File: src/rtl/microwave_pkg.sv
// microwave_pkg: shared widths, limits, FSM state codes and digit helper for the microwave timer blocks
//   DIGIT_W      - width of one BCD digit
//   MAX_DIGITS   - number of digits the entry register holds
//   SEC_TENS_MAX - largest legal seconds-tens digit
//   ST_*         - time_entry state encoding
package microwave_pkg;
    localparam int DIGIT_W = 4;
    localparam logic [1:0] MAX_DIGITS = 2'd3;
    localparam logic [DIGIT_W-1:0] SEC_TENS_MAX = 4'd5;
    localparam logic [1:0] ST_IDLE  = 2'd0;
    localparam logic [1:0] ST_ENTRY = 2'd1;
    localparam logic [1:0] ST_LOAD  = 2'd2;
    localparam logic [1:0] ST_RUN   = 2'd3;
    function automatic logic is_bcd(input logic [DIGIT_W-1:0] d);
        return d <= 4'd9;
    endfunction
endpackage

File: src/rtl/digit_shift_reg.sv
// digit_shift_reg: three-digit keypad shift register with entered-digit count
//   clock, clr     - clock and synchronous active-high reset
//   clear          - synchronous clear of digits and count
//   shift, din     - shift din in at the ones position, older digits move left
//   min_d, tens_d, ones_d - held digits
//   count          - number of digits entered so far (0..3)
module digit_shift_reg
    import microwave_pkg::*;
(
    input  logic               clock,
    input  logic               clr,
    input  logic               clear,
    input  logic               shift,
    input  logic [DIGIT_W-1:0] din,
    output logic [DIGIT_W-1:0] min_d,
    output logic [DIGIT_W-1:0] tens_d,
    output logic [DIGIT_W-1:0] ones_d,
    output logic [1:0]         count
);
    always_ff @(posedge clock) begin
        if (clr || clear) begin
            min_d  <= '0;
            tens_d <= '0;
            ones_d <= '0;
            count  <= '0;
        end else if (shift) begin
            min_d  <= tens_d;
            tens_d <= ones_d;
            ones_d <= din;
            count  <= count + 2'd1;
        end
    end
endmodule

File: src/rtl/time_entry.sv
// time_entry: keypad time entry FSM that validates M:SS digits and loads/starts the countdown timer
//   clock, clr        - clock and synchronous active-high reset
//   key_valid, key_digit - keypad digit strobe and BCD value
//   start, cancel     - level requests to begin cooking / abort
//   timer_done        - downstream countdown reached zero
//   min_data, sec_tens_data, sec_ones_data - digits to the timer load inputs
//   loadn             - active-low load strobe, low only in LOAD
//   run               - timer count enable, high only in RUN
//   entry_err         - one-cycle pulse for a rejected key or start
module time_entry
    import microwave_pkg::*;
(
    input  logic               clock,
    input  logic               clr,
    input  logic               key_valid,
    input  logic [DIGIT_W-1:0] key_digit,
    input  logic               start,
    input  logic               cancel,
    input  logic               timer_done,
    output logic [DIGIT_W-1:0] min_data,
    output logic [DIGIT_W-1:0] sec_tens_data,
    output logic [DIGIT_W-1:0] sec_ones_data,
    output logic               loadn,
    output logic               run,
    output logic               entry_err
);
    logic [1:0] state, state_n, count;
    logic take_start, start_ok, key_seen, key_bad, shift, clear, err_n;

    // start is only honoured in ENTRY, where it also swallows a coincident key
    assign take_start = state == ST_ENTRY && start;
    assign start_ok   = sec_tens_data <= SEC_TENS_MAX && {min_data, sec_tens_data, sec_ones_data} != '0;
    assign key_seen   = key_valid && (state == ST_IDLE || state == ST_ENTRY) && !take_start;
    assign key_bad    = !is_bcd(key_digit) || count == MAX_DIGITS;
    assign shift      = !cancel && key_seen && !key_bad;
    assign clear      = cancel || (state == ST_RUN && timer_done);
    assign err_n      = !cancel && ((key_seen && key_bad) || (take_start && !start_ok));

    always_comb begin
        state_n = cancel ? ST_IDLE :
                  take_start ? (start_ok ? ST_LOAD : ST_ENTRY) :
                  shift ? ST_ENTRY :
                  state == ST_LOAD ? ST_RUN :
                  (state == ST_RUN && timer_done) ? ST_IDLE : state;
    end

    always_ff @(posedge clock) begin
        if (clr) begin
            state     <= ST_IDLE;
            entry_err <= 1'b0;
        end else begin
            state     <= state_n;
            entry_err <= err_n;
        end
    end

    digit_shift_reg u_digits (
        .clock (clock),
        .clr   (clr),
        .clear (clear),
        .shift (shift),
        .din   (key_digit),
        .min_d (min_data),
        .tens_d(sec_tens_data),
        .ones_d(sec_ones_data),
        .count (count)
    );

    assign loadn = state != ST_LOAD;
    assign run   = state == ST_RUN;
endmodule
File: config.mk
export PLATFORM = ihp-sg13g2
export DESIGN_NAME = time_entry
export DESIGN_NICKNAME = d
export VERILOG_FILES = /design/src/rtl/microwave_pkg.sv /design/src/rtl/digit_shift_reg.sv /design/src/rtl/time_entry.sv
export SDC_FILE = /design/constraint.sdc
export NUM_CORES = 1
export LEC_CHECK = 0
export ABC_CLOCK_PERIOD_IN_PS = 1000
export BUFFER_PORTS_ARGS = -buffer_cell sg13g2_buf_2
export CORE_AREA = 20 20 83 86
export CTS_CLUSTER_DIAMETER = 80
export CTS_CLUSTER_SIZE = 7
export DETAILED_ROUTE_END_ITERATION = 8
export DIE_AREA = 0 0 103 106
export PLACE_DENSITY = 0.64
export SETUP_SLACK_MARGIN = 0.1
export SYNTH_ARGS = -nofsm -noshare
export SYNTH_HDL_FRONTEND = slang
export SYNTH_SLANG_ARGS = --single-unit
File: constraint.sdc
create_clock -name clock -period 1 [get_ports clock]
set_input_delay 0 -clock clock [delete_from_list [all_inputs] [get_ports clock]]
set_output_delay 0 -clock clock [all_outputs]
set_load 0.02 [all_outputs]
File: ihp-sg13g2_excerpts/config.mk
# From ihp-sg13g2/config.mk (excerpt)
# The design's config.mk overrides what is set with ?=.
export DONT_USE_CELLS += \
sg13g2_lgcp_1 \
sg13g2_sighold \
sg13g2_slgcp_1 \
sg13g2_dfrbp_2
export IO_PLACER_V ?= Metal2
export IO_PLACER_H ?= Metal3
export MIN_ROUTING_LAYER    ?= Metal2
export MAX_ROUTING_LAYER    ?= Metal5
File: ihp-sg13g2_excerpts/tech.lef
# From ihp-sg13g2/lef/sg13g2_tech.lef (excerpt)
LAYER Metal2
  TYPE ROUTING ;
  DIRECTION VERTICAL ;
  PITCH 0.48 ;
  WIDTH 0.20 ;
END Metal2
LAYER Metal3
  TYPE ROUTING ;
  DIRECTION HORIZONTAL ;
  PITCH 0.42 ;
  WIDTH 0.20 ;
END Metal3
LAYER Metal4
  TYPE ROUTING ;
  DIRECTION VERTICAL ;
  PITCH 0.48 ;
  WIDTH 0.20 ;
END Metal4
LAYER Metal5
  TYPE ROUTING ;
  DIRECTION HORIZONTAL ;
  PITCH 0.42 ;
  WIDTH 0.20 ;
END Metal5
# From ihp-sg13g2/lef/sg13g2_stdcell.lef (excerpt)
SITE CoreSite
  CLASS CORE ;
  SIZE 0.48 BY 3.78 ;
END CoreSite
File: ihp-sg13g2_excerpts/setRC.tcl
# From ihp-sg13g2/setRC.tcl (excerpt)
# Resistance in kohm and capacitance in pF, per um of wire. Final timing uses extracted values instead.
set_layer_rc -layer Metal2 -resistance 2.53519E-03 -capacitance 1.69121E-04
set_layer_rc -layer Metal3 -resistance 1.54329E-03 -capacitance 1.82832E-04
set_layer_rc -layer Metal4 -resistance 6.31424E-04 -capacitance 1.66454E-04
set_layer_rc -layer Metal5 -resistance 6.84051E-04 -capacitance 8.57431E-05
set_wire_rc -signal -resistance 2.07259E-03 -capacitance 1.73072E-04
set_wire_rc -clock -resistance 2.48603E-03 -capacitance 1.44812E-04
File: ihp-sg13g2_excerpts/cells.lib
/* An excerpt, not the whole library; the values are those that the flow read. Cells: for some kinds
   of gate, the type with the most total area after synthesis of run 1. Some cells of the worst
   setup path after synthesis of run 1 are included. Some of that path's arcs have their delay
   table, with only the index points near the path's slews and loads. Everything else is left out.
   */
/* ihp-sg13g2/lib/sg13g2_stdcell_typ_1p20V_25C.lib */
library (sg13g2_stdcell_typ_1p20V_25C) {
  delay_model : table_lookup;
  capacitive_load_unit (1,pf);
  leakage_power_unit : "1pW";
  time_unit : "1ns";
  voltage_unit : "1V";
  input_threshold_pct_fall : 50;
  input_threshold_pct_rise : 50;
  nom_temperature : 25;
  nom_voltage : 1.2;
  output_threshold_pct_fall : 50;
  output_threshold_pct_rise : 50;
  slew_lower_threshold_pct_fall : 20;
  slew_lower_threshold_pct_rise : 20;
  slew_upper_threshold_pct_fall : 80;
  slew_upper_threshold_pct_rise : 80;
  operating_conditions (sg13g2_stdcell_typ_1p20V_25C) {
    process : 1;
    temperature : 25;
    voltage : 1.2;
  }
  lu_table_template (TIMING_DELAY_7x7ds1) {
    variable_1 : input_net_transition;
    variable_2 : total_output_net_capacitance;
  }
  cell (sg13g2_a21oi_1) {
    area : 9.072;
    cell_leakage_power : 114.477;
    pin (Y) {
      direction : "output";
      function : "!((A1*A2)+B1)";
      timing () {
        related_pin : "A1";
        timing_sense : negative_unate;
        timing_type : combinational;
        cell_rise (TIMING_DELAY_7x7ds1) {
          index_1 ("0.0186, 0.0966, 0.174");
          index_2 ("0.001, 0.0234");
          values ( \
            "0.0469102, 0.178703", \
            "0.0726478, 0.211162", \
            "0.0867366, 0.238452" \
          );
        }
      }
    }
    pin (A1) {
      direction : "input";
      capacitance : 0.00301392;
    }
    pin (A2) {
      direction : "input";
      capacitance : 0.00304949;
    }
    pin (B1) {
      direction : "input";
      capacitance : 0.00287829;
    }
  }
  cell (sg13g2_and3_1) {
    area : 12.7008;
    pin (X) {
      direction : "output";
      function : "(A*B*C)";
      timing () {
        related_pin : "C";
        timing_sense : positive_unate;
        timing_type : combinational;
        cell_rise (TIMING_DELAY_7x7ds1) {
          index_1 ("0.0186, 0.0966");
          index_2 ("0.001, 0.0234");
          values ( \
            "0.102966, 0.178324", \
            "0.132, 0.208011" \
          );
        }
      }
    }
    pin (A) {
      direction : "input";
      capacitance : 0.00253572;
    }
    pin (B) {
      direction : "input";
      capacitance : 0.00251441;
    }
    pin (C) {
      direction : "input";
      capacitance : 0.00252248;
    }
  }
  cell (sg13g2_buf_2) {
    area : 9.072;
    pin (X) {
      direction : "output";
      function : "A";
      timing () {
        related_pin : "A";
        timing_sense : positive_unate;
        timing_type : combinational;
        cell_rise (TIMING_DELAY_7x7ds1) {
          index_1 ("0.0186, 0.0966");
          index_2 ("0.001, 0.0468");
          values ( \
            "0.0560683, 0.126202", \
            "0.0935084, 0.164723" \
          );
        }
      }
    }
    pin (A) {
      direction : "input";
      capacitance : 0.00261926;
    }
  }
  cell (sg13g2_dfrbpq_1) {
    area : 48.9888;
    cell_leakage_power : 510.516;
    pin (Q) {
      direction : "output";
      function : "IQ";
      timing () {
        related_pin : "CLK";
        timing_sense : non_unate;
        timing_type : rising_edge;
        cell_fall (TIMING_DELAY_7x7ds1) {
          index_1 ("0.0186, 0.0966");
          index_2 ("0.001, 0.0234");
          values ( \
            "0.154285, 0.209118", \
            "0.191894, 0.246853" \
          );
        }
      }
    }
    pin (CLK) {
      direction : "input";
      capacitance : 0.00276968;
    }
    pin (D) {
      direction : "input";
      capacitance : 0.00141962;
    }
    pin (RESET_B) {
      direction : "input";
      capacitance : 0.00508666;
    }
    ff (IQ,IQN) {
      clear : "RESET_B'";
      clocked_on : "CLK";
      next_state : "D";
    }
  }
  cell (sg13g2_nand3_1) {
    area : 9.072;
    cell_leakage_power : 87.1848;
    pin (Y) {
      direction : "output";
      function : "!(A*B*C)";
      timing () {
        related_pin : "C";
        timing_sense : negative_unate;
        timing_type : combinational;
        cell_fall (TIMING_DELAY_7x7ds1) {
          index_1 ("0.0186, 0.0966, 0.174");
          index_2 ("0.001, 0.0234");
          values ( \
            "0.0571511, 0.192513", \
            "0.0828929, 0.223763", \
            "0.099889, 0.250183" \
          );
        }
      }
    }
    pin (A) {
      direction : "input";
      capacitance : 0.00287977;
    }
    pin (B) {
      direction : "input";
      capacitance : 0.00300949;
    }
    pin (C) {
      direction : "input";
      capacitance : 0.00297917;
    }
  }
  cell (sg13g2_o21ai_1) {
    area : 9.072;
    cell_leakage_power : 126.64;
    pin (Y) {
      direction : "output";
      function : "!((A1+A2)*B1)";
    }
    pin (A1) {
      direction : "input";
      capacitance : 0.00337155;
    }
    pin (A2) {
      direction : "input";
      capacitance : 0.0033406;
    }
    pin (B1) {
      direction : "input";
      capacitance : 0.00320963;
    }
  }
}
Word-level counts from Yosys, hierarchy flattened
Cells that the tools add are included.
{"block": "totals", "register_bits": 17, "in_bits": 10, "output_inout_bits": 15, "wordCells": 43}
{"block": "op_classes", "n_addsub": 1, "order_cmp": 2, "eq_ne": 5, "mux": 5, "n_reduce_logical": 24}
{"cell": "$reduce_bool 12->1", "n": 1}
{"cell": "$logic_and 1x1->1", "n": 10}
{"cell": "$mux 2", "n": 5}
{"cell": "$eq 2x2->1 const B", "n": 3}
{"cell": "$logic_not 1->1", "n": 5}
{"cell": "$logic_or 1x1->1", "n": 5}
{"cell": "$le 4x3->1 const B", "n": 1}
{"cell": "$le 4x4->1 const B", "n": 1}
{"cell": "$reduce_bool 4->1", "n": 1}
{"cell": "$add 2x1->2 const B", "n": 1}
{"cell": "$eq 2x1->1 const B", "n": 1}
{"cell": "$logic_not 2->1", "n": 1}
{"cell": "$ne 2x2->1 const B", "n": 1}
{"cell": "$reduce_or 2->1", "n": 1}

Depth between registers and ports, before layout
Gate-level depths: netlist of run 1.
{"block": "logic_depth", "ltp_word": 8, "mapped_depth": 6, "ltp_nobuf": 4}

Cells and area by module
A second synthesis of run 1 with hierarchy kept.
{"block": "hier_totals", "hier_cells": 98, "area_unflattened_um2": 1738.1}
{"module": "digit_shift_reg", "instances": 1, "cells_per_inst": 62, "area_per_inst_um2": 1239.2, "seq_area_each_um2": 685.8}
{"module": "time_entry", "instances": 1, "cells_per_inst": 36, "area_per_inst_um2": 498.9, "seq_area_each_um2": 147.0}

Least setup slack after synthesis of run 1
No wires, ideal clock.
{"block": "synth_path", "kind": "flip-flop to flip-flop", "startpoint": "reg state[1]", "endpoint": "reg u_digits.min_d[1]", "setup_time_ns": 0.126, "t_arrival_ns": 0.725, "required_time_ns": 0.874, "slack_ns": 0.149, "stages_incl_launch_ff": 7, "n_path_buf": 2, "synth_period_minus_slack_ns": 0.851, "path_cell_list": "dfrbpq_1 > nor2_1 > and3_1 > buf_2 > buf_8 > nand3_1 > a21oi_1"}
{"block": "synth_between", "elab_chain_len": 6, "word_cells_on_any_way": 13, "classes_between": "eq/ne: 2; reduce/logical: 11"}
{"element": "start, declared", "line": "time_entry.sv:27", "rtl": "logic [1:0] state, state_n, count;"}
{"element": "start signal, assigned", "line": "time_entry.sv:52", "rtl": "state <= state_n;"}
{"element": "$eq 2x1->1 / $logic_not 2->1 (equally long branches)", "line": "time_entry.sv:31, time_entry.sv:33"}
{"element": "$logic_or 1x1->1 / $logic_and 1x1->1 (equally long branches)", "line": "time_entry.sv:33, time_entry.sv:31"}
{"element": "$logic_and 1x1->1 / $logic_not 1->1 (equally long branches)", "line": "time_entry.sv:33", "rtl": "assign key_seen = key_valid && (state == ST_IDLE || state == ST_ENTRY) && !take_start;"}
{"element": "$logic_and 1x1->1", "line": "time_entry.sv:33"}
{"element": "$logic_and 1x1->1 (2 in series)", "line": "time_entry.sv:35", "rtl": "assign shift = !cancel && key_seen && !key_bad;"}
{"element": "end signal, assigned", "line": "digit_shift_reg.sv:27", "rtl": "min_d <= tens_d;"}
{"element": "end, declared", "line": "digit_shift_reg.sv:15", "rtl": "output logic [DIGIT_W-1:0] min_d,"}
Parallel ways exist; a longest one is shown, timed or not.
A chain may end at the register's enable or synchronous reset.

Worst setup path after layout of run 1
{"block": "layout_path", "startpoint": "reg u_digits.ones_d[2]", "endpoint": "reg state[1]"}
{"block": "layout_between", "elab_chain_len": 4}
{"element": "start, declared", "line": "digit_shift_reg.sv:17", "rtl": "output logic [DIGIT_W-1:0] ones_d,"}
{"element": "start signal, assigned", "line": "digit_shift_reg.sv:29", "rtl": "ones_d <= din;"}
{"element": "$reduce_bool 12->1", "line": "time_entry.sv:32", "rtl": "assign start_ok = sec_tens_data <= SEC_TENS_MAX && {min_data, sec_tens_data, sec_ones_data} != '0;"}
{"element": "$logic_and 1x1->1", "line": "time_entry.sv:32"}
{"element": "$mux 2 (2 in series)", "line": "time_entry.sv:41", "rtl": "take_start ? (start_ok ? ST_LOAD : ST_ENTRY) :"}
No other way between the ends.

Use of the excerpt's cells after synthesis of run 1
{"cell": "dfrbpq_1", "n": 17, "area_um2": 832.8}
{"cell": "nand3_1", "n": 17, "area_um2": 154.2}
{"cell": "o21ai_1", "n": 17, "area_um2": 154.2}
{"cell": "a21oi_1", "n": 16, "area_um2": 145.2}
{"cell": "buf_2", "n": 2, "area_um2": 18.1}
{"cell": "and3_1", "n": 1, "area_um2": 12.7}
{"cell": "other types (17)", "n": 28, "area_um2": 299.4}
{"cell": "all cells", "n": 98, "area_um2": 1616.6}

Cell delays on the worst setup path before layout of run 1
No wires, ideal clock.
{"block": "synth_launch", "kind": "flip-flop to flip-flop", "launch_clock_arrival_ns": 0.0000}
{"cell": "dfrbpq_1", "pins": "CLK to Q", "edge_in_out": "rise to fall", "input_slew_ns": 0.0000, "load_pF": 0.0205, "cell_delay_ns": 0.1931, "out_arrival_ns": 0.1931}
{"cell": "nor2_1", "pins": "A to Y", "edge_in_out": "fall to rise", "input_slew_ns": 0.0705, "load_pF": 0.0057, "cell_delay_ns": 0.0861, "out_arrival_ns": 0.2792}
{"cell": "and3_1", "pins": "C to X", "edge_in_out": "rise to rise", "input_slew_ns": 0.0698, "load_pF": 0.0027, "cell_delay_ns": 0.1276, "out_arrival_ns": 0.4068}
{"cell": "buf_2", "pins": "A to X", "edge_in_out": "rise to rise", "input_slew_ns": 0.0314, "load_pF": 0.0211, "cell_delay_ns": 0.0931, "out_arrival_ns": 0.4999}
{"cell": "buf_8", "pins": "A to X", "edge_in_out": "rise to rise", "input_slew_ns": 0.0544, "load_pF": 0.0310, "cell_delay_ns": 0.0851, "out_arrival_ns": 0.5850}
{"cell": "nand3_1", "pins": "C to Y", "edge_in_out": "rise to fall", "input_slew_ns": 0.0304, "load_pF": 0.0030, "cell_delay_ns": 0.0735, "out_arrival_ns": 0.6585}
{"cell": "a21oi_1", "pins": "A1 to Y", "edge_in_out": "fall to rise", "input_slew_ns": 0.0704, "load_pF": 0.0014, "cell_delay_ns": 0.0665, "out_arrival_ns": 0.7250}
{"block": "synth_path_end", "t_arrival_ns": 0.7250, "required_time_ns": 0.8738, "slack_ns": 0.1488}

==> summary.md, run 1 <==
| Metric | Value |
|---|---|
| Largest net degree at the start of global routing | 9 |
| Ant. Diodes | 0 |
| Placed Area | approximately 0.0019 sq mm |
| Leak | 0.106 uW |
| FF+latch count, synth | 17 |
| Post-synthesis area per instance | approximately 16 sq um |
| Fmax | about 1200 MHz |
| Die X | around 100 um |
| GRT overflow | 0 |
| Final core utilization | 60.4% |
| Crit. End Element | flip-flop |
| Final-layout fill cell count | 213 |
| Worst Path Arrival | 0.93 ns |
| Critical path class | flip-flop to flip-flop |
| Ys Warns | 1 |
| Pwr dens | 579 mW/mm^2 |
| Largest cells by area after synthesis | dfrbpq_1, nand3_1, o21ai_1, a21oi_1, buf_8 |
| Initial antenna violation count | 0 |
| Max VDD drop | 6.17 mV |
| Worst Skew | 0.00758 ns |
| Fin. max-slew vios | 0 |
| Worst R2R Setup Slack | approximately 0.14 ns |
| Slew headroom | 92.3% |
| FF-to-FF Start | u_digits.ones_d[2]$_SDFFE_PP0P_ |
| Core area | 0.00377 sq mm |
| Yosys cell types | 23 |
| Vias in the first global route | 889 |
| Post-Synthesis Cell Area | 0.00162 sq mm |
| Synth Flop Type | dfrbpq_1 |
| Remaining antenna violation count after routing | 0 |
| Endpoint, Worst Hold | u_digits.ones_d[1]$_SDFFE_PP0P_ |
| Yosys top cell by area | dfrbpq_1 |
| Critical Path Start | u_digits.ones_d[2]$_SDFFE_PP0P_ |
| First-pass GRT wire length | 5500 um |
| Worst Setup Start Kind | flip-flop |
| Share of layout cells above drive strength 1 | 33.7% |
| Hold path startpoint | key_digit[1] |
| Clk sinks | 17 |
| Port Buffers | 24 |
| Slew @ Worst Pin | 0.193 ns |
| Clk slew on worst S/H paths | 0.05 ns |
| TritonRoute pass-1 iters | 4 |
| Dpl hpwl | 2660 um |
| H-tree levels | 2 |
| Status | finished clean |
| Clock root buffer | buf_2 |
| Worst Path Required | 1.07 ns |
| Nets | 175 |
| Final Hold Viols | 0 |
| Max-Cap Viols | 0 |
| TritonCTS clock tree | built |
| Crit path time final | 0.862 ns |
| Final Cycle Share | 86.2% |
| Per-cell routed wire length | around 22 um |
| Post-DR vias/cell | 5.54 |
| Tap Cells | 0 |
| Max-fanout violation count | 0 |
| Register area share after synthesis | 51.5% |
| Crit-path max FO | 4 |
| Share of the synthesized area in the top cell type | approximately half |
| GRT Util Overall | 4.68% |
| CTS Buf Count | 5 |
| Finished Cell Area | 0.00228 sq mm |
| Worst r2r dst | state[1]$_SDFFE_PP0P_ |
| Area growth from synthesis to layout | 41.0% |
| Floorplan row count | 16 |
| RSZ-0062 raised after global routing | true |
| Synth cell count leaders | dfrbpq_1, nand3_1, o21ai_1, a21oi_1, nand2_1 |
| Path depth of the worst reg2reg path | 5 |
| Die area | 0.0109 sq mm |
| Setup TNS | 0 ns |
| DRT iter0 DRCs | about 110 |
| Post-route DRC | 0 |
| Final setup violation count | 0 |
| Cells on Worst Hold Path | 3 |
| Clk buf depth | 2 |
| Starting Density | a little over two fifths |
| Die height | between 100 and 150 um |
| IO Pins | 25 |
| Gpl congestion | 0.516 |
| WL final | 3710 um |
| Clock Latency Late Sink | 0.19 ns |
| Mapped Cells | 98 |
| Hold crit path type | primary input to flip-flop |
| Via count | slightly above 900 |
layout by cell type (no fill, tap or decap), drive strengths merged:
cell type     n
a21o          1
a21oi        16
and2          2
and3          1
buf          52
dfrbpq       17
dlygate4sd3   4
inv           4
nand2         6
nand2b        3
nand3        17
nand3b        1
nand4         1
nor2          2
nor2b         1
nor3          2
nor4          2
o21ai        17
tiehi        17
power breakdown:
part	switching, uW	internal (uW)
registers	4.13	924
clock network	157	108
logic	66.1	60.0
cell families after synthesis:
family	after synthesis	synth area share, %
simple gates	38	21.5
compound gates	34	19.3
flops	17	51.5
buf+inv	8	7.18
other cells	1	0.449
critical path: stages (launching register included):
cell and delay (ns):
dfrbpq_2 0.21, nor4_2 0.16, nand3_1 0.16, buf_1 0.10
nand2_1 0.04, o21ai_1 0.08
state kept, by name, indices dropped and copies added (netlist names):
register and flops:
u_digits.ones_d 4, state 2, u_digits.min_d 4, u_digits.count 2
u_digits.tens_d 4, entry_err 1
through the flow:
stage / hold slack (ns) / worst slack (ns) / instances / power (uW)
3_5_place_dp: 0.186 / 0.0914 / 141 / 1030
3_3_place_gp: 0.180 / 0.121 / 141 / 1020
2_1_floorplan: 0.107 / 0.149 / 114 / 1000
4_1_cts: 0.00255 / 0.114 / 153 / 1290
6_report: 0.00997 / 0.138 / 166 / 1320
5_1_grt: 0.0100 / 0.0710 / 166 / 1370
metal layers:
layer / vias up / wire length (um) / track usage, % / share of wire (%)
Metal2: 403 / 2050 / 12.6 / 55
Metal4: 0 / 157 / 0.0460 / 4.2
Metal1: 482 / - / - / -
Metal5: - / 0 / 0 / 0
Metal3: 35 / 1500 / 6.98 / 40
what timing repair did:
item,in CTS,in global routing
endpoints found under the hold margin,3,1
gates resized for setup,3,23
endpoints found under the setup margin,8,17
setup buffers,1,12
pin swaps,1,8
hold buffers,3,1
cell type report:
class	count	area, sq um	area share [%]
flip-flops and latches	17	844	37.0
multi-input cells	72	711	31.2
inverters	1	5.44	0.239
tie cells	17	123	5.41
clock buffers	5	45.4	1.99
repair buffers	51	533	23.4
clock inverters	3	16.3	0.717
how the worst max path moves through the flow:
stage | end | slack, ns | depth (start not counted)
2_1_floorplan | u_digits.min_d[1]$_SDFFE_PP0P_ | 0.15 | 6
6_report | state[1]$_SDFFE_PP0P_ | 0.14 | 5
5_1_grt | u_digits.count[0]$_SDFFE_PP0P_ | 0.07 | 5
3_3_place_gp | u_digits.ones_d[3]$_SDFFE_PP0P_ | 0.12 | 5
4_1_cts | u_digits.ones_d[3]$_SDFFE_PP0P_ | 0.11 | 5
3_5_place_dp | u_digits.ones_d[2]$_SDFFE_PP0P_ | 0.09 | 5
No activity file was read; power rests on OpenSTA's default activity.
==> run 2, diff against run 1 <==
- CORE_AREA: 20 20 83 86 -> not set
- CORE_MARGIN: not set -> 20
- CORE_UTILIZATION: not set -> 40
- DIE_AREA: 0 0 103 106 -> not set
- PLACE_DENSITY: 0.64 -> 0.62
==> summary.md, run 2 (synthesis results as in run 1) <==
| Metric | Value |
|---|---|
| Final Hold Viols | 0 (unchanged) |
| Fmax | 1170 MHz (+1.2%) |
| Slowest-stage cell, CP | dfrbpq_2 |
| Area growth from synthesis to layout | 39.2% |
| Port Buffers | 24 (unchanged) |
| Hold path startpoint | key_valid |
| Dpl hpwl | 2630 um (-1.1%) |
| Worst Path Arrival | 0.91 ns (-0.02 ns) |
| DP Worst Slack | 0.0790 ns (-0.0124 ns) |
| IO Pins | 25 (unchanged) |
| Max VDD drop | 4.50 mV (-27%) |
| Max-fanout violation count | 0 (unchanged) |
| Core area | 0.00383 sq mm (+1.5%) |
| Crit path time final | 0.852 ns (-0.00990 ns) |
| Gpl congestion | 0.484 (-6.3%) |
| Setup TNS | 0 ns (unchanged) |
| GRT overflow | 0 (unchanged) |
| Clk buf depth | 2 (unchanged) |
| Fin. max-slew vios | 0 (unchanged) |
| Final Cycle Share | 85.2% (-0.99 points) |
| Slew @ Worst Pin | 0.161 ns (-0.0321 ns) |
| Worst Path Required | 1.06 ns (about the same) |
| Slew headroom | 93.6% (+1.3 points) |
| Die height | 104 um (-2.3%) |
| Die area | 0.0107 sq mm (-1.7%) |
| Leak | 0.110 uW (+4.0%) |
| Pwr dens | 580 mW/mm^2 (+0.18%) |
| Clock Latency Late Sink | 0.18 ns (about the same) |
| Commonest non-fill, non-tap cell in the layout | buf_2 |
| Remaining antenna violation count after routing | 0 (unchanged) |
| Hold crit path type | primary input to flip-flop |
| Floorplan row count | 16 (unchanged) |
| TritonCTS clock tree | built |
| Clk slew on worst S/H paths | 0.05 ns (about the same) |
| Nets | 179 (+2.3%) |
| Tap Cells | 0 (unchanged) |
| Crit-path max FO | 7 (+3) |
| Largest regs | u_digits.min_d: 4 flops, u_digits.ones_d: 4 flops, u_digits.tens_d: 4 flops |
| GRT Util Overall | 4.59% (-0.092 points) |
| Die X | 104 um (+0.56%) |
| Via count | 897 (-2.5%) |
| Clock root buffer | buf_2 |
| Share of layout cells above drive strength 1 | 30.0% (-3.7 points) |
| Status | finished clean |
| H-tree levels | 2 (unchanged) |
| Path depth of the worst reg2reg path | 6 (+1) |
| Worst R2R Setup Slack | 0.15 ns (about the same) |
| Ant. Diodes | 0 (unchanged) |
| Critical path class | flip-flop to flip-flop |
| Vias in the first global route | 847 (-4.7%) |
| Cells on Worst Hold Path | 3 (unchanged) |
| Setup slack after layout | 0.148 ns (+0.00990 ns) |
| CTS Buf Count | 5 (unchanged) |
| Per-cell routed wire length | 20.6 um (-7.8%) |
| Family with the most delay on the worst path | flip-flops |
| Endpoint, Worst Hold | entry_err$_SDFF_PP0_ |
| TritonRoute pass-1 iters | 4 (unchanged) |
| DRT iter0 DRCs | 65 (-38%) |
| Starting Density | 42.2% (-0.65 points) |
| Final-layout fill cell count | 213 (unchanged) |
| Max-Cap Viols | 0 (unchanged) |
| First-pass GRT wire length | 5280 um (-4.1%) |
| Initial antenna violation count | 0 (unchanged) |
| Commonest non-fill, non-tap cells in the layout | buf_2, o21ai_1, nand3_1, tiehi |
| Worst Setup Start Kind | flip-flop |
| Post-DR vias/cell | 5.28 (-4.8%) |
| Cell Chain, Critical Path | nand2_2 -> nand3_1 -> buf_4 -> buf_1 -> o21ai_1 -> a21oi_1 |
| FF-to-FF Start | state[0]$_SDFFE_PP0P_ |
| Final setup violation count | 0 (unchanged) |
| Clk sinks | 17 (unchanged) |
| RSZ-0062 raised after global routing | true |
| CP bufs+invs | 2 (+1) |
| Crit. End Element | flip-flop |
| Worst Skew | 0.00579 ns (-0.00180 ns) |
| Worst r2r dst | u_digits.tens_d[1]$_SDFFE_PP0P_ |
| Post-route DRC | 0 (unchanged) |
| WL final | 3500 um (-5.6%) |
| Slowest stage delay, CP | 0.21 ns (about the same) |
| Largest net degree at the start of global routing | 9 (unchanged) |
-- run 2: changes by cell type in the layout (fill, tap and decap cells not counted), moves of 2 or more --
cell / previous run / this run
buf_8: 3 / 1
dfrbpq_2: 6 / 2
dfrbpq_1: 11 / 15
buf_1: 13 / 15
buf_4: 4 / 1
buf_2: 32 / 39
-- run 2: timing repair --
action,in CTS,in global routing
resized for setup,3,17
setup buffers,0,14
setup endpoints to repair,7,16
hold buffers,1,3
pin swaps,0,8
hold endpoints to repair,1,3
-- run 2: per-layer routing --
metal	vias up	routed length, um	GRT usage, %
Metal2	392	2080	12.4
Metal1	489	-	-
Metal5	-	0	0
Metal4	0	60	0
Metal3	16	1360	6.76
-- run 2: worst max-delay path by stage --
stage	start	end	slack [ns]	depth (start not counted)
floorplan	state[1]$_SDFFE_PP0P_	u_digits.min_d[1]$_SDFFE_PP0P_	0.15	6
global placement	state[0]$_SDFFE_PP0P_	u_digits.ones_d[0]$_SDFFE_PP0P_	0.12	6
detailed placement	state[0]$_SDFFE_PP0P_	u_digits.tens_d[1]$_SDFFE_PP0P_	0.08	6
CTS	state[0]$_SDFFE_PP0P_	u_digits.tens_d[1]$_SDFFE_PP0P_	0.10	6
global route	state[0]$_SDFFE_PP0P_	u_digits.tens_d[1]$_SDFFE_PP0P_	0.08	6
finish	state[0]$_SDFFE_PP0P_	u_digits.tens_d[1]$_SDFFE_PP0P_	0.15	6
-- run 2: metrics by stage --
step / instances / total power, uW / hold WS, ns / utilization (%) / cell area, sq um
after floorplan: 114 / 1000 / 0.107 / - / 1730
after global placement: 144 / 1020 / 0.187 / 50.6 / 1940
after detailed placement: 144 / 1020 / 0.196 / 50.6 / 1940
after CTS: 153 / 1280 / 0.00161 / 53.2 / 2040
after global routing: 170 / 1360 / 0.0117 / 58.7 / 2250
final: 170 / 1300 / 0.0109 / 58.7 / 2250
-- run 2: report_power, final --
group          switching [uW]  total, uW  internal [uW]
registers                3.91        926            923
logic                    62.0        118           56.2
clock network             152        260            108
total                     218       1300           1090
-- run 2: final cells by class --
cell class | instances | area (sq um) | share of cell area [%]
flip-flops and latches | 17 | 836 | 37.2
multi-input cells | 72 | 702 | 31.2
repair buffers | 55 | 521 | 23.1
tie cells | 17 | 123 | 5.48
clock buffers | 5 | 45.4 | 2.02
clock inverters | 3 | 16.3 | 0.726
inverters | 1 | 5.44 | 0.242
-- run 2: tightest hold or removal path: stages --
cell and delay [ns]:
buf_2 0.07, nand4_1 0.04, nand2b_1 0.05
==> run 3, diff against run 2 <==
- ABC_CLOCK_PERIOD_IN_PS: 1000 -> 900
- TNS_END_PERCENT: not set -> 50
- clock period: 1 -> 0.9 ns (I/O delays scaled with it)
==> summary.md, run 3 (synthesis results as in run 1) <==
| Metric | Value |
|---|---|
| Largest net degree at the start of global routing | 9 (unchanged) |
| Placed Area | 0.00201 sq mm (+3.7%) |
| Finished Cell Area | 0.00227 sq mm (+0.73%) |
| WL final | 3700 um (+5.7%) |
| Metal3 WL | 1440 um (+5.4%) |
| Share of layout cells above drive strength 1 | 26.9% (-3.1 points) |
| Die area | 0.0107 sq mm (unchanged) |
| Family with the most delay on the worst path | simple AND/OR/NAND/NOR gates |
| IO Pins | 25 (unchanged) |
| CP bufs+invs | 2 (unchanged) |
| Status | finished with violations |
| Gpl congestion | 0.483 (-0.21%) |
| Worst Skew | 0.00835 ns (+0.00256 ns) |
| Hold crit path type | primary input to flip-flop |
| Worst Path Required | 0.96 ns (-0.10 ns) |
| Final-layout fill cell count | 221 (+3.8%) |
| Max-fanout violation count | 0 (unchanged) |
| Final Hold Viols | 0 (unchanged) |
| Cell Chain, Critical Path | nor2_2 -> buf_1 -> and3_2 -> buf_8 -> nand3_1 -> a21oi_1 |
| Remaining antenna violation count after routing | 0 (unchanged) |
| Clock root buffer | buf_2 |
| GRT overflow | 0 (unchanged) |
| Fmax | 1110 MHz (-5.5%) |
| Starting Density | 42.2% (unchanged) |
| GRT Util Overall | 5.05% (+0.46 points) |
| Worst Path Arrival | 0.97 ns (+0.06 ns) |
| Clk buf depth | 2 (unchanged) |
| Crit. End Element | flip-flop |
| Failing checks | negative setup slack |
| Clock Latency Late Sink | 0.20 ns (+0.02 ns) |
| Crit path time final | 0.901 ns (+0.0493 ns) |
| Vias in the first global route | 888 (+4.8%) |
| Worst R2R Setup Slack | -0.001 ns (-0.15 ns) |
| Die X | 104 um (unchanged) |
| Register Area | 835 sq um (-0.22%) |
| Ant. Diodes | 0 (unchanged) |
| Clk sinks | 17 (unchanged) |
| Slowest stage delay, CP | 0.20 ns (about the same) |
| First-pass GRT wire length | 5750 um (+8.9%) |
| Final Cycle Share | 100% (+15 points) |
| Area growth from synthesis to layout | 40.2% |
| Max VDD drop | 3.94 mV (-12%) |
| Nets | 180 (+0.56%) |
| Post-DR vias/cell | 5.49 (+4.1%) |
| Max-Cap Viols | 0 (unchanged) |
| Final setup violation count | 1 (+1) |
| Leak | 0.109 uW (-1.2%) |
| Commonest non-fill, non-tap cells in the layout | buf_2, o21ai_1, nand3_1, tiehi, buf_1 |
| Setup slack after layout | -0.00114 ns (-0.149 ns) |
| Slew @ Worst Pin | 0.175 ns (+0.0149 ns) |
| Metal2 wire length | 2090 um (+0.38%) |
| Multi-input logic area | 679 sq um (-3.4%) |
| Initial antenna violation count | 0 (unchanged) |
| RSZ-0062 raised after global routing | true |
| Crit-path max FO | 8 (+1) |
| Slowest-stage cell, CP | dfrbpq_2 |
| Dpl hpwl | 2730 um (+3.8%) |
| Critical path class | flip-flop to flip-flop |
| Port Buffers | 24 (unchanged) |
| Tap Cells | 0 (unchanged) |
| TritonCTS clock tree | built |
| Commonest non-fill, non-tap cell in the layout | buf_2 |
| Per-cell routed wire length | 21.6 um (+5.0%) |
| Floorplan row count | 16 (unchanged) |
| DRT iter0 DRCs | 70 (+7.7%) |
| Via count | 939 (+4.7%) |
| Routed wl Metal4 | 175 um (+190%) |
| Die height | 104 um (unchanged) |
| H-tree levels | 2 (unchanged) |
| Slew headroom | 93.0% (-0.59 points) |
| Pwr dens | 644 mW/mm^2 (+11%) |
| Core area | 0.00383 sq mm (unchanged) |
| TritonRoute pass-1 iters | 4 (unchanged) |
| Worst Setup Start Kind | flip-flop |
| Clk slew on worst S/H paths | 0.06 ns (about the same) |
| CTS Buf Count | 5 (unchanged) |
| Largest regs | u_digits.min_d: 4 flops, u_digits.ones_d: 4 flops, u_digits.tens_d: 4 flops |
| Final core utilization | 59.1% (+0.43 points) |
| Post-route DRC | 0 (unchanged) |
| Fin. max-slew vios | 0 (unchanged) |
-- run 3: cell count changes in the layout (fill, tap and decap cells not counted), sizes merged --
cell	previous run	this run
dlygate4sd3	4	5
-- run 3: metrics by stage --
step	cells	setup WS (ns)	hold WS [ns]	power [uW]	TNS, ns
final	171	-0.00114	0.0428	1460	-0.00114
after global routing	171	-0.0660	0.0368	1510	-0.550
after CTS	170	0.0650	0.0327	1470	0
after detailed placement	150	0.0176	0.182	1150	0
after global placement	150	0.0575	0.178	1140	0
after floorplan	114	0.100	0.107	1120	0
-- run 3: tightest hold or removal path: stages --
cell	delay (ns)
buf_2	0.06
nor3_1	0.04
nand4_1	0.05
nand2b_1	0.05
-- run 3: timing repair --
item | CTS | global route
gates cloned | 0 | 0
setup endpoints to repair | 16 | 17
gates resized for setup | 9 | 1
pin swaps | 3 | 7
setup buffers | 7 | 1
endpoints found under the hold margin | 5 | 0
hold buffers | 5 | 0
-- run 3: area by class of cell --
type,instances,area share [%]
flip-flops and latches,17,36.8
multi-input cells,72,29.9
repair buffers,56,24.8
tie cells,17,5.44
clock buffers,5,2.00
clock inverters,3,0.721
inverters,1,0.240
-- run 3: final timing paths --
kind	from	endpoint	cells after the start
max	state[1]$_SDFFE_PP0P_	u_digits.min_d[1]$_SDFFE_PP0P_	6
min	clr	entry_err$_SDFF_PP0_	4
max reg2reg	state[1]$_SDFFE_PP0P_	u_digits.min_d[1]$_SDFFE_PP0P_	6
min reg2reg	u_digits.count[1]$_SDFFE_PP0P_	u_digits.count[1]$_SDFFE_PP0P_	2
-- run 3: layer usage --
layer / part of all wire, % / GRT usage (%)
Metal2: 56 / 14.3
Metal5: 0 / 0
Metal4: 4.7 / 0
Metal3: 39 / 6.93
-- run 3: report_power, final --
| part | total, uW | switching, uW | internal, uW |
|---|---|---|---|
| sequential | 1030 | 3.08 | 1020 |
| clock | 294 | 174 | 120 |
| combinational | 137 | 71.9 | 65.5 |
| total | 1460 | 249 | 1210 |
